`src/rtl/seg7_pkg.sv`:
```
// Shared definitions for the 4-digit seven-segment scan controller:
// scan FSM encoding, active-low blanking constants and the hex glyph table.
package seg7_pkg;

    localparam logic [0:0] ST_BLANK = 1'b0;
    localparam logic [0:0] ST_SHOW  = 1'b1;

    localparam logic [3:0] ANODES_OFF = 4'b1111;
    localparam logic [6:0] SEG_OFF    = 7'b1111111;

    // Segment order {g,f,e,d,c,b,a}, a lit segment is 0.
    localparam logic [6:0] GLYPHS [16] = '{
        7'b1000000, 7'b1111001, 7'b0100100, 7'b0110000,
        7'b0011001, 7'b0010010, 7'b0000010, 7'b1111000,
        7'b0000000, 7'b0010000, 7'b0001000, 7'b0000011,
        7'b1000110, 7'b0100001, 7'b0000110, 7'b0001110
    };

    function automatic logic [3:0] anode_for(input logic [1:0] idx);
        return ~(4'b0001 << idx);
    endfunction

endpackage

```
`src/rtl/hex_to_seg7.sv`:
```
// Purely combinational nibble-to-glyph lookup; holds no state.
module hex_to_seg7
    import seg7_pkg::*;
(
    input  logic [3:0] nibble,
    output logic [6:0] seg
);

    assign seg = GLYPHS[nibble];

endmodule

```
`src/rtl/seg7_scan_controller.sv`:
```
// Multiplexed 4-digit display scanner with a double-buffered digit store.
// New digits only reach the display at a frame boundary, so a frame never tears.
module seg7_scan_controller
    import seg7_pkg::*;
#(
    parameter int PRESCALE     = 50000,
    parameter int BLANK_CYCLES = 4
) (
    input  logic       clk,
    input  logic       rst_n,
    input  logic       wr_en,
    input  logic [1:0] wr_addr,
    input  logic [3:0] wr_data,
    input  logic       commit,
    output logic       commit_pending,
    output logic       frame_done,
    output logic [3:0] an,
    output logic [6:0] seg7
);

    localparam int SHOW_CYCLES = PRESCALE - BLANK_CYCLES;
    localparam int CW          = (PRESCALE > 2) ? $clog2(PRESCALE) : 1;

    logic [0:0]    state;
    logic [1:0]    idx;
    logic [CW-1:0] cnt;
    logic [3:0]    shadow      [4];
    logic [3:0]    shadow_next [4];
    logic [3:0]    active      [4];
    logic [6:0]    glyph;
    logic          last_blank;
    logic          last_show;
    logic          do_copy;

    assign last_blank = (cnt == CW'(BLANK_CYCLES - 1));
    assign last_show  = (cnt == CW'(SHOW_CYCLES - 1));
    assign frame_done = (state == ST_SHOW) && (idx == 2'd3) && last_show;
    assign do_copy    = frame_done && (commit_pending || commit);

    // A write landing on the frame boundary must be part of the copy.
    always_comb begin
        shadow_next = shadow;
        if (wr_en) begin
            shadow_next[wr_addr] = wr_data;
        end
    end

    always_ff @(posedge clk) begin
        if (!rst_n) begin
            state <= ST_BLANK;
            idx   <= 2'd0;
            cnt   <= '0;
        end else if (state == ST_BLANK) begin
            if (last_blank) begin
                state <= ST_SHOW;
                cnt   <= '0;
            end else begin
                cnt <= cnt + CW'(1);
            end
        end else begin
            if (last_show) begin
                state <= ST_BLANK;
                idx   <= idx + 2'd1;
                cnt   <= '0;
            end else begin
                cnt <= cnt + CW'(1);
            end
        end
    end

    always_ff @(posedge clk) begin
        if (!rst_n) begin
            for (int i = 0; i < 4; i++) begin
                shadow[i] <= 4'd0;
                active[i] <= 4'd0;
            end
            commit_pending <= 1'b0;
        end else begin
            shadow <= shadow_next;
            if (do_copy) begin
                active         <= shadow_next;
                commit_pending <= 1'b0;
            end else if (commit) begin
                commit_pending <= 1'b1;
            end
        end
    end

    hex_to_seg7 u_decode (
        .nibble (active[idx]),
        .seg    (glyph)
    );

    // Outputs trail the scan state by one cycle and carry no input paths.
    always_ff @(posedge clk) begin
        if (!rst_n) begin
            an   <= ANODES_OFF;
            seg7 <= SEG_OFF;
        end else if (state == ST_SHOW) begin
            an   <= anode_for(idx);
            seg7 <= glyph;
        end else begin
            an   <= ANODES_OFF;
            seg7 <= SEG_OFF;
        end
    end

endmodule

```
`config.mk`:
```
export PLATFORM = ihp-sg13g2
export DESIGN_NAME = seg7_scan_controller
export DESIGN_NICKNAME = d
export VERILOG_FILES = /design/src/rtl/seg7_pkg.sv /design/src/rtl/hex_to_seg7.sv /design/src/rtl/seg7_scan_controller.sv
export SDC_FILE = /design/constraint.sdc
export NUM_CORES = 1
export LEC_CHECK = 0
export BUFFER_PORTS_ARGS = -buffer_cell sg13g2_buf_2
export CORE_MARGIN = 22
export CORE_UTILIZATION = 40
export DETAILED_ROUTE_END_ITERATION = 8
export SLEW_MARGIN = 0
export SYNTH_ARGS = -nofsm -noshare
export SYNTH_HDL_FRONTEND = slang
export SYNTH_HIERARCHICAL = 1
export SYNTH_SLANG_ARGS = --single-unit
```
`constraint.sdc`:
```
create_clock -name clk -period 2 [get_ports clk]
set_input_delay 0.1 -clock clk [delete_from_list [all_inputs] [get_ports clk]]
set_output_delay 0.1 -clock clk [all_outputs]
set_load 0.02 [all_outputs]
```
== Word level (Yosys, flattened, before mapping) ==
Memory sizes are Yosys's and may differ from the RTL's. A register that Yosys moved wholly into a read port is not among the register bits.
Cells that the tools add are included.
Word-level totals
  register bits: 56
  memory bits (read-only): 112
  bits of input ports: 10
  output and inout bits: 13
  word-level logic and storage cells: 50
  memories kept: 1
Cells by class
  add/subtract/negate cells: 2
  magnitude comparators: 3
  eq/ne operators: 3
  shifts and indexed selects: 1
  multiplexer cells: 13
  bitwise gates (word level): 5
  reductions and logical operators: 9
Memory list
  (no name shown): depth 16, width 7, rd ports 1, clocked after memory_dff 1, write ports 0, line hex_to_seg7.sv:9  | assign seg = GLYPHS[nibble];
Operators with widths (number)
  2-to-1 mux 16 bit: 4
  adder 16 x 1 -> 16 bit, second input constant: 1
  bitwise mux 16 bit: 1
  equality test 16 bit, second input constant: 1
  equality test 16 x 2 -> 1 bit, second input constant: 1
  2-to-1 mux 4 bit: 3
  binary-select mux 4 bit (select 2 bit): 1
  demux 4 bit (select 2 bit): 1
  >= comparator 3 bit, second input constant: 2
  NOT 2 -> 3 bit: 2
  NOT 4 -> 5 bit: 1
  logical AND 1 bit: 4
  NOT 4 bit: 1
  AND reduction 2 bit: 2
  left shift 1 x 2 -> 4 bit, first input constant: 1
  < comparator 3 x 1 -> 1 bit, second input constant: 1
  2-to-1 mux 1 bit: 3
  adder 2 x 1 -> 2 bit, second input constant: 1
  equality test 2 bit, second input constant: 1
  OR reduction 2 bit: 1
  logical NOT 1 bit: 1
  logical OR 1 bit: 1
  NOT 1 bit: 1

== Logic depth before layout (Yosys ltp) ==
Gate-level depths: netlist of run 1.
  depth in word-level cells: 7
  gate-level depth with buffers: 8
  depth with buffers taken out: 5

== Modules after synthesis ==
The synthesis of run 1 kept the hierarchy.
By module, submodules not included
  seg7_scan_controller: times used 1, cells each 260, area each 5112.9 µm²
  hex_to_seg7: times used 1, cells each 34, area each 348.2 µm²

== Worst setup path after synthesis of run 1 ==
No wires, ideal clock.
  kind: register to register
  start: register cnt[11]
  end: register commit_pending
  data arrival time: 1.099 ns
  required time: 1.867 ns
  slack: 0.767 ns
  cell stages (with the launch flop): 6
  clock period less this slack: 1.233 ns
  path through: dfrbpq_1 -> or4_1 -> nor4_2 -> nand4_1 -> nor3_1 -> nor2_1
On the way
  longest elaborated chain between the ends: 4
Ends and longest elaborated chain
  start: declaration: line seg7_scan_controller.sv:26  | logic [CW-1:0] cnt;
  start signal: assignment: line seg7_scan_controller.sv:58  | cnt <= cnt + CW'(1);
  start signal: assignment: line seg7_scan_controller.sv:66  | cnt <= cnt + CW'(1);
  equality test 16 bit: line seg7_scan_controller.sv:36  | assign last_show = (cnt == CW'(SHOW_CYCLES - 1));
  logical AND 1 bit: line seg7_scan_controller.sv:37  | assign frame_done = (state == ST_SHOW) && (idx == 2'd3) && last_show;
  via frame_done: line seg7_scan_controller.sv:16  | output logic frame_done,
  logical AND 1 bit: line seg7_scan_controller.sv:38  | assign do_copy = frame_done && (commit_pending || commit);
  OR reduction 2 bit (no source line)
  end signal: assignment: line seg7_scan_controller.sv:77  | commit_pending <= 1'b0;
  end signal: assignment: line seg7_scan_controller.sv:82  | commit_pending <= 1'b0;
  end signal: assignment: line seg7_scan_controller.sv:84  | commit_pending <= 1'b1;
  end: declaration: line seg7_scan_controller.sv:15  | output logic commit_pending,
The timed path passes the listed nets, and every way through them passes these cells.
A chain may end at the register's enable or synchronous reset.

== Worst setup path after layout of run 1 ==
  start: register cnt[11]
  end: output port frame_done
On the way
  longest elaborated chain between the ends: 2
Ends and longest elaborated chain (line)
  equality test 16 bit: seg7_scan_controller.sv:36
  logical AND 1 bit: seg7_scan_controller.sv:37
  end: declaration: seg7_scan_controller.sv:16
No other way between the ends.

==> results of run 1 <==
[worst paths after layout]
path / cells after the start / slack, ns / startpoint / to
max: 6 / 0.38 / cnt[11] / frame_done
min: 4 / 0.07 / wr_data[2] / shadow[10]
max reg2reg: 7 / 0.48 / cnt[0] / active[4]
min reg2reg: 2 / 0.29 / active[7] / active[7]
[cell usage in the layout (no fill, tap or decap), drive strengths merged, types with 5 or more instances in the layout]
master,instances
nor2,15
a22oi,5
nand4,7
xnor2,8
dfrbpq,63
xor2,8
nand2,32
nand3,30
mux2,16
tiehi,63
or2,9
nor4,5
o21ai,23
buf,55
and2,10
inv,25
nor2b,10
[worst max-delay path, cell delays in order, from the launching register on]
cell and delay (ns):
dfrbpq_1 0.20, or4_1 0.22, nor4_2 0.14, buf_1 0.15, nand4_1 0.16, nor3_1 0.18, buf_2 0.15
[cells by family (layout without fill, tap and decap cells)]
logic type | Yosys count | count (layout) | synth area share [%]
and+or+nand+nor | 128 | 128 | 21.0
AOI/OAI and AO/OA | 30 | 30 | 5.15
buffers and inverters | 36 | 82 | 4.85
DFF | 63 | 63 | 56.5
xor gates and xnor gates | 16 | 16 | 4.25
other | 1 | 63 | 0.133
muxes | 20 | 20 | 8.11
[timing repair]
| item | 4_1_cts | 5_1_grt |
|---|---|---|
| hold buffers | 2 | 0 |
| hold endpoints to repair | 2 | 0 |
| setup buffers | 0 | 0 |
[registers in the layout, summed over array words and instances (netlist names)]
| register | flops |
|---|---|
| active | 16 |
| idx | 2 |
| shadow | 16 |
| cnt | 16 |
| state | 1 |
| commit_pending | 1 |
| seg7 | 7 |
| an | 4 |
[routing by layer]
layer / vias up / part of all wire, % / track usage [%]
Metal5: - / 0.025 / 0
Metal4: 2 / 1.1 / 0
Metal3: 29 / 48 / 7.71
Metal2: 898 / 51 / 11.0
Metal1: 1201 / - / -
[stage by stage]
step / hold slack, ns / std cells / utilization, % / area, um2 / worst slack (ns)
2_1_floorplan: 0.232 / 356 / - / 5910 / 0.767
3_3_place_gp: 0.278 / 382 / 46.1 / 6100 / 0.541
3_5_place_dp: 0.285 / 382 / 46.1 / 6100 / 0.498
4_1_cts: 0.0669 / 402 / 49.3 / 6530 / 0.353
5_1_grt: 0.0738 / 402 / 49.3 / 6530 / 0.246
6_report: 0.0742 / 402 / 49.3 / 6530 / 0.379
[cell type report]
class	count	area, um2
tie cells	63	457
inverters	24	132
repair buffers	40	350
flip-flops and latches	63	3090
clock buffers	17	392
fillers	753	6700
multi-input cells	194	2100
clock inverters	1	5.44
[power by group through the flow]
stage	clock network (mW)	logic, mW	registers, mW
finish	0.951	0.0812	1.71
detailed placement	0	0.0783	1.72
CTS	0.974	0.0808	1.71
floorplan	0	0.0508	1.72
global route	1.03	0.0927	1.71
global placement	0	0.0774	1.72
==> impl_metrics.json, run 1 <==
{
  "outcome": "finished, violations left",
  "violations": "max-fanout violations",
  "min_period_over_period_pct": 81.1,
  "clock-sinks": 63,
  "ys_seq_elements": 63,
  "power_mw": 2.74,
  "cap_viol_max_count": 0,
  "antenna_found_initial": 0,
  "synth_common_cells": "dfrbpq_1 (63), nand2_1 (32), nand3_1 (30), inv_1 (23), o21ai_1 (23)",
  "critPathKind": "reg2out",
  "slew_viol_final": 0,
  "drt_iter0_drc": 150,
  "synth_top_cell_by_area": "dfrbpq_1",
  "min_path_type": "in2reg",
  "drv_fanout": 1,
  "yosys_warnings": 4,
  "clockPowerShare_pct": 34.7,
  "port_buffers": 22,
  "p_int_mw": 2.33,
  "power_density_nw_per_um2": 419,
  "grt_max_degree": 17,
  "overflow": 0,
  "num_io_pins": 23,
  "grt_setup_unrepaired": "no",
  "tightestPinTransition_ns": 0.396,
  "ir_drop_v": 0.00500,
  "cts-root-buf": "buf_4",
  "synth_cell_types": 29,
  "ctsResizeCount": 0,
  "die_w_um": 161,
  "core_um2": 13200,
  "switchingPower_mw": 0.403,
  "path_clk_slew_ns": 0.03,
  "grt_pass1_vias": 2176,
  "cp-end-kind": "primary output",
  "start_kind": "register",
  "synth_flop_cell": "dfrbpq_1",
  "cts_max_level": 4,
  "p_leak_nw": 452,
  "num_antenna_cells": 0,
  "die_h_um": 161,
  "netlist_instances": 294,
  "place_congestion": 0.503,
  "final-setup-viol-count": 0,
  "critPathMaxFanout": 4,
  "drt-vias-per-instance": 5.30,
  "fmax_mhz": 617,
  "avgSynthCellArea_um2": 18.6,
  "synth_top_area_share_pct": 56.5,
  "vias": 2130,
  "wl_metal2_mm": 4.11,
  "combPwrFrac_pct": 3.0,
  "clk_latency_ns": 0.33,
  "cts_tree": "built",
  "synth_area_leaders": "dfrbpq_1 (57%), mux2_1 (5.3%), nand3_1 (5.0%)",
  "rows": 30,
  "finalHoldViolations": 0,
  "maxSlewHeadroom_pct": 84.2,
  "yosysMostFrequentCell": "dfrbpq_1",
  "swShare_pct": 14.7,
  "ant_nets": 0,
  "remaining_drc_errors": 0,
  "fin_skew_ns": 0.00372,
  "fin_tns_setup_ns": 0,
  "arrival_ns": 1.52,
  "drive_above_1_share_pct": 11.9,
  "grt_first_pass_wirelength_mm": 13.3,
  "dp_hpwl_mm": 6.03,
  "tapCellCount": 0,
  "wl_metal4_um": 90,
  "wl_metal3_mm": 3.82,
  "ys_seq_area_share_pct": 56.5,
  "grt_usage_pct": 4.58,
  "finalCriticalPeriod_ns": 1.62,
  "required_ns": 1.90,
  "start_util_pct": 41.3,
  "syn-cell-area_um2": 5460,
  "post_drt_wl_per_cell_um": 20.0,
  "die-area_um2": 25900,
  "numCtsBuffers": 17,
  "p_seq_share_pct": 62.3,
  "first_pass_iters": 4,
  "area_growth_pct": 19.5,
  "finalNetCount": 413,
  "clk_path_buf_depth": 2,
  "finalWirelength_mm": 8.02
}
Note: power is estimated with default switching activity, not from simulation.
==> run 2, diff against run 1 <==
--- a/config.mk
+++ b/config.mk
@@ -5,6 +5,7 @@
 export SDC_FILE = /design/constraint.sdc
 export NUM_CORES = 1
 export LEC_CHECK = 0
+export ABC_AREA = 1
 export BUFFER_PORTS_ARGS = -buffer_cell sg13g2_buf_2
 export CORE_MARGIN = 22
 export CORE_UTILIZATION = 40
==> constraint.sdc (replaced) <==
create_clock -name clk -period 1.65 [get_ports clk]
set_input_delay 0.0825 -clock clk [delete_from_list [all_inputs] [get_ports clk]]
set_output_delay 0.0825 -clock clk [all_outputs]
set_load 0.02 [all_outputs]
==> impl_metrics.json, run 2 <==
{
  "wl_metal2_mm": 4.45,
  "cts-root-buf": "buf_4",
  "drt_iter0_drc": 71,
  "yosys.area_share.simple_pct": 25.4,
  "required_ns": 1.87,
  "antenna_found_initial": 0,
  "synth_cell_types": 25,
  "slew_viol_final": 0,
  "rows": 30,
  "synth_top_cell_by_area": "dfrbpq_1",
  "area_growth_pct": 21.2,
  "critPathKind": "reg2reg",
  "synth_area_leaders": "dfrbpq_1 (56%), nor2_1 (7.4%), inv_1 (5.7%)",
  "placed_cell_area_um2": 6130,
  "overflow": 0,
  "drive_above_1_share_pct": 13.1,
  "finalNetCount": 485,
  "clock-sinks": 63,
  "synth_flop_cell": "dfrbpq_1",
  "start_util_pct": 41.5,
  "numCtsBuffers": 17,
  "ant_nets": 0,
  "grt_first_pass_wirelength_mm": 13.8,
  "critPathBufInv": 0,
  "die_h_um": 161,
  "outcome": "finished, violations left",
  "cts_tree": "built",
  "synth_top_area_share_pct": 56.2,
  "path_clk_slew_ns": 0.03,
  "netlist_instances": 361,
  "ys_seq_elements": 63,
  "grt_max_degree": 17,
  "port_buffers": 22,
  "avgSynthCellArea_um2": 15.2,
  "synthXorXnorAreaFrac_pct": 0,
  "critPathMaxFanout": 4,
  "finalInstanceArea_um2": 6660,
  "drt-vias-per-instance": 5.12,
  "die_w_um": 161,
  "dp_slack_ns": 0.109,
  "dp_hpwl_mm": 6.29,
  "start_kind": "register",
  "synth_common_cells": "dfrbpq_1 (63), inv_1 (58), nor2_1 (56), a21oi_1 (30), nand2_1 (30)",
  "synth_mux_area_share_pct": 0,
  "slowest_delay_ns": 0.22,
  "clk_latency_ns": 0.34,
  "maxSlewHeadroom_pct": 86.4,
  "finalCriticalPeriod_ns": 1.53,
  "most-common-layout-cells": "dfrbpq_1 (63), tiehi (63), inv_1 (59), nor2_1 (55)",
  "core_um2": 13200,
  "final-setup-viol-count": 0,
  "tightestPinTransition_ns": 0.341,
  "yosysMostFrequentCell": "dfrbpq_1",
  "cp_cell_sequence": "nand2_2, nor3_2, nand4_1, nor3_2, nand4_1, nor3_2, nand2_2, nand2b_2, nor2b_2",
  "syn-cell-area_um2": 5490,
  "clk_path_buf_depth": 2,
  "cts_max_level": 4,
  "ir_drop_v": 0.00582,
  "wl_metal3_mm": 3.78,
  "min_path_type": "in2reg",
  "num_io_pins": 23,
  "cpMostUsedCell": "nor3_2",
  "ys_seq_area_share_pct": 56.2,
  "synth-compound-area-share_pct": 10.2,
  "synth_comb_area_leader": "simple AND/OR/NAND/NOR gates",
  "finalWirelength_mm": 8.35,
  "power_density_nw_per_um2": 496,
  "fin_ws_ns": 0.120,
  "routed.top_layer": "Metal4",
  "tapCellCount": 0,
  "grt_usage_pct": 4.64,
  "yosys_warnings": 4,
  "num_antenna_cells": 0,
  "grt_pass1_vias": 2468,
  "first_pass_iters": 4,
  "remaining_drc_errors": 0,
  "finalHoldViolations": 0,
  "violations": "max-fanout violations",
  "vias": 2428,
  "cap_viol_max_count": 0,
  "wl_metal4_um": 118,
  "arrival_ns": 1.75,
  "fmax_mhz": 654,
  "path_delay_family": "simple AND/OR/NAND/NOR gates",
  "min_period_over_period_pct": 92.7,
  "place_congestion": 0.485,
  "post_drt_wl_per_cell_um": 17.6,
  "p_leak_nw": 434,
  "drv_fanout": 1,
  "fin_skew_ns": 0.00371,
  "die-area_um2": 26000,
  "cp-end-kind": "register",
  "fin_tns_setup_ns": 0,
  "largestRegisters": "active: 16 flops, cnt: 16 flops, shadow: 16 flops",
  "cp_slowest_cell": "nand4_1"
}
[run 2: cell types whose count changed after synthesis, moves of 8 or more]
cell and delta:
inv_1 +35, xnor2_1 -8, a21oi_1 +28, xor2_1 -8
nor3_1 +14, nor2_1 +42, mux2_1 -16, or2_1 -9
nand3_1 -16
[run 2: routing by layer]
metal,global-route usage (%),vias up
Metal5,0,-
Metal4,0,0
Metal3,7.88,33
Metal2,11.0,1035
Metal1,-,1360
[run 2: worst reg2reg max path, stage by stage, from the launching register on]
cell and delay [ns]:
dfrbpq_1 0.21, nand2_2 0.10, nor3_2 0.15, nand4_1 0.19, nor3_2 0.16, nand4_1 0.22
nor3_2 0.19, nand2_2 0.08, nand2b_2 0.03, nor2b_2 0.09
[run 2: area by class of cell]
type,instances,area (um2)
clock inverter,1,5.44
inverter,61,341
sequential,63,3090
tie,63,457
timing repair buffer,47,399
clock buffer,17,392
fill,792,6570
multi-input combinational,222,1980
[run 2: cells by family after synthesis]
family,Yosys count
AO/OA/AOI/OAI,60
AND/OR/NAND/NOR,162
buffers and inverters,75
other,1
flip-flops,63
[run 2: per-stage QoR]
stage	power [mW]	instances	hold slack, ns	utilization (%)
floorplan	2.15	423	0.220	-
global placement	2.17	444	0.271	46.4
detailed placement	2.18	444	0.276	46.4
CTS	3.33	464	0.0511	49.7
global route	3.42	474	0.0506	50.3
finish	3.30	474	0.0502	50.3
[run 2: repair_timing]
action	CTS	global route
setup buffers	0	10
setup endpoints to repair	1	3
resized for setup	1	2
pin swaps	0	5
hold buffers	2	0
hold endpoints to repair	2	0
[run 2: power by group]
group,switching (mW),internal (mW)
logic,0.0673,0.0291
clock network,0.411,0.731
registers,0.00596,2.06
total,0.484,2.82
[run 2: path summary, 6_finish.rpt]
path | startpoint | end | slack (ns) | depth (start not counted)
setup reg to reg | cnt[0] | cnt[15] | 0.12 | 9
hold reg to reg | active[9] | active[9] | 0.29 | 2
hold / removal | wr_data[3] | shadow[15] | 0.05 | 5
setup / recovery | cnt[0] | cnt[15] | 0.12 | 9
==> run 3, diff against run 2 <==
==> constraint.sdc (replaced) <==
create_clock -name clk -period 1.4 [get_ports clk]
set_input_delay 0.07 -clock clk [delete_from_list [all_inputs] [get_ports clk]]
set_output_delay 0.07 -clock clk [all_outputs]
set_load 0.02 [all_outputs]
==> impl_metrics.json, run 3 (synthesis results as in run 2) <==
{
  "outcome": "finished, violations left",
  "violations": "max-fanout violations, negative setup slack",
  "finalHoldViolations": 0,
  "path_delay_family": "simple AND/OR/NAND/NOR gates",
  "post_drt_wl_per_cell_um": 18.0,
  "cts-root-buf": "buf_4",
  "clk_path_buf_depth": 2,
  "fmax_mhz": 701,
  "instances_no_fill": 507,
  "grt_max_degree": 17,
  "drt_iter0_drc": 121,
  "dpl.cell_count": 449,
  "worstSetupStartpoint": "cnt[0]",
  "grt_usage_pct": 4.84,
  "slew_viol_final": 0,
  "place_congestion": 0.486,
  "clk_latency_ns": 0.34,
  "cts_tree": "built",
  "area_growth_pct": 28.4,
  "final_common_cell": "tiehi",
  "busiest_layer": "Metal2",
  "ant_nets": 0,
  "cpMostUsedCell": "inv_2",
  "tapCellCount": 0,
  "fin_skew_ns": 0.00538,
  "cp_cell_sequence": "nand2_2, nor2_2, inv_2, nor4_2, and2_2, inv_2, nor3_2, buf_2",
  "rr_startpoint": "cnt[0]",
  "overflow": 0,
  "required_ns": 1.33,
  "metal2_usage_pct": 11.8,
  "finalWirelength_mm": 9.12,
  "port_buffers": 22,
  "die_w_um": 161,
  "vias": 2602,
  "num_antenna_cells": 0,
  "power_density_nw_per_um2": 554,
  "critPathKind": "reg2out",
  "final-setup-viol-count": 2,
  "drive_above_1_share_pct": 19.1,
  "ff2ff_setup_slack_ns": -0.01,
  "largestRegisters": "active: 16 flops, cnt: 16 flops, shadow: 16 flops",
  "ir_drop_v": 0.00871,
  "dp_hpwl_mm": 6.51,
  "maxSlewHeadroom_pct": 86.5,
  "finalNetCount": 518,
  "p_leak_nw": 415,
  "use_metal3_pct": 8.03,
  "path_clk_slew_ns": 0.03,
  "critPathMaxFanout": 4,
  "die-area_um2": 26000,
  "critPathBufInv": 3,
  "cap_viol_max_count": 0,
  "n_fill_cell": 770,
  "start_util_pct": 41.5,
  "numCtsBuffers": 17,
  "core_um2": 13200,
  "metal4_usage_pct": 0,
  "most-common-layout-cells": "tiehi (63), dfrbpq_1 (58), inv_1 (52), nor2_1 (50), buf_1 (45)",
  "min_path_type": "in2reg",
  "grt_first_pass_wirelength_mm": 14.3,
  "multi_input_area_um2": 2040,
  "remaining_drc_errors": 0,
  "arrival_ns": 1.36,
  "reg2reg_depth": 14,
  "cp_slowest_cell": "dfrbpq_2",
  "drt-vias-per-instance": 5.13,
  "slowest_delay_ns": 0.19,
  "num_io_pins": 23,
  "dp_slack_ns": 0.0562,
  "grt_pass1_vias": 2528,
  "seq_area_um2": 3100,
  "antenna_found_initial": 0,
  "min_period_over_period_pct": 102,
  "die_h_um": 161,
  "start_kind": "register",
  "path_depth": 8,
  "cts_max_level": 4,
  "tightestPinTransition_ns": 0.338,
  "cp-end-kind": "primary output",
  "clock-sinks": 63,
  "hold_slack_ns": 0.0406,
  "drv_fanout": 1,
  "fin_ws_ns": -0.0257,
  "rows": 30,
  "finalCriticalPeriod_ns": 1.43,
  "endpoint": "frame_done",
  "first_pass_iters": 4,
  "grt_setup_unrepaired": "yes",
  "r2r-end": "state"
}
## run 3: cell types whose count changed in the layout (fill, tap and decap cells not counted), sizes merged
cell,delta
buf,+33
## run 3: what timing repair did
| item | in CTS | in global routing |
|---|---|---|
| setup buffers | 16 | 24 |
| setup endpoints to repair | 1 | 27 |
| hold endpoints to repair | 3 | 0 |
| pin swaps | 4 | 12 |
| resized for setup | 10 | 31 |
| hold buffers | 2 | 0 |
## run 3: routing by layer
layer | wire [um] | vias up | share of wire (%)
Metal1 | - | 1432 | -
Metal2 | 4850 | 1100 | 53
Metal3 | 3990 | 70 | 44
Metal4 | 276 | 0 | 3.0
Metal5 | 0 | - | 0
## run 3: area by class of cell
cell class / count / share of cell area (%)
Clock buffer: 17 / 5.56
Clock inverter: 1 / 0.0772
Inverter: 61 / 5.07
Multi-Input combinational cell: 222 / 28.9
Sequential cell: 63 / 43.9
Tie cell: 63 / 6.48
Timing Repair Buffer: 80 / 10.0
## run 3: tightest hold or removal path, stage by stage
cell     delay (ns)
buf_2          0.06
inv_1          0.06
nor2_1         0.05
a21oi_1        0.06
nor2_1         0.04
## run 3: per-stage QoR
| stage | utilization [%] | instance area, um2 | total power, mW | setup TNS (ns) |
|---|---|---|---|---|
| final | 53.3 | 7050 | 3.91 | -0.0398 |
| after global placement | 46.8 | 6190 | 2.56 | 0 |
| after global routing | 53.3 | 7050 | 4.03 | -1.53 |
| after detailed placement | 46.8 | 6190 | 2.56 | 0 |
| after floorplan | - | 5940 | 2.53 | 0 |
| after CTS | 51.2 | 6770 | 3.93 | -0.0771 |
## run 3: how the worst min path moves through the flow
stage	from	cells past startpoint	endpoint
2_1_floorplan	commit	2	commit_pending
3_3_place_gp	cnt[0]	1	cnt[0]
3_5_place_dp	cnt[0]	1	cnt[0]
4_1_cts	wr_data[3]	5	shadow[11]
5_1_grt	wr_data[1]	5	shadow[1]
6_report	wr_data[3]	5	shadow[11]
## run 3: where the power goes
group | switching [mW] | internal [mW]
clock network | 0.491 | 0.862
logic | 0.0830 | 0.0363
registers | 0.00673 | 2.43
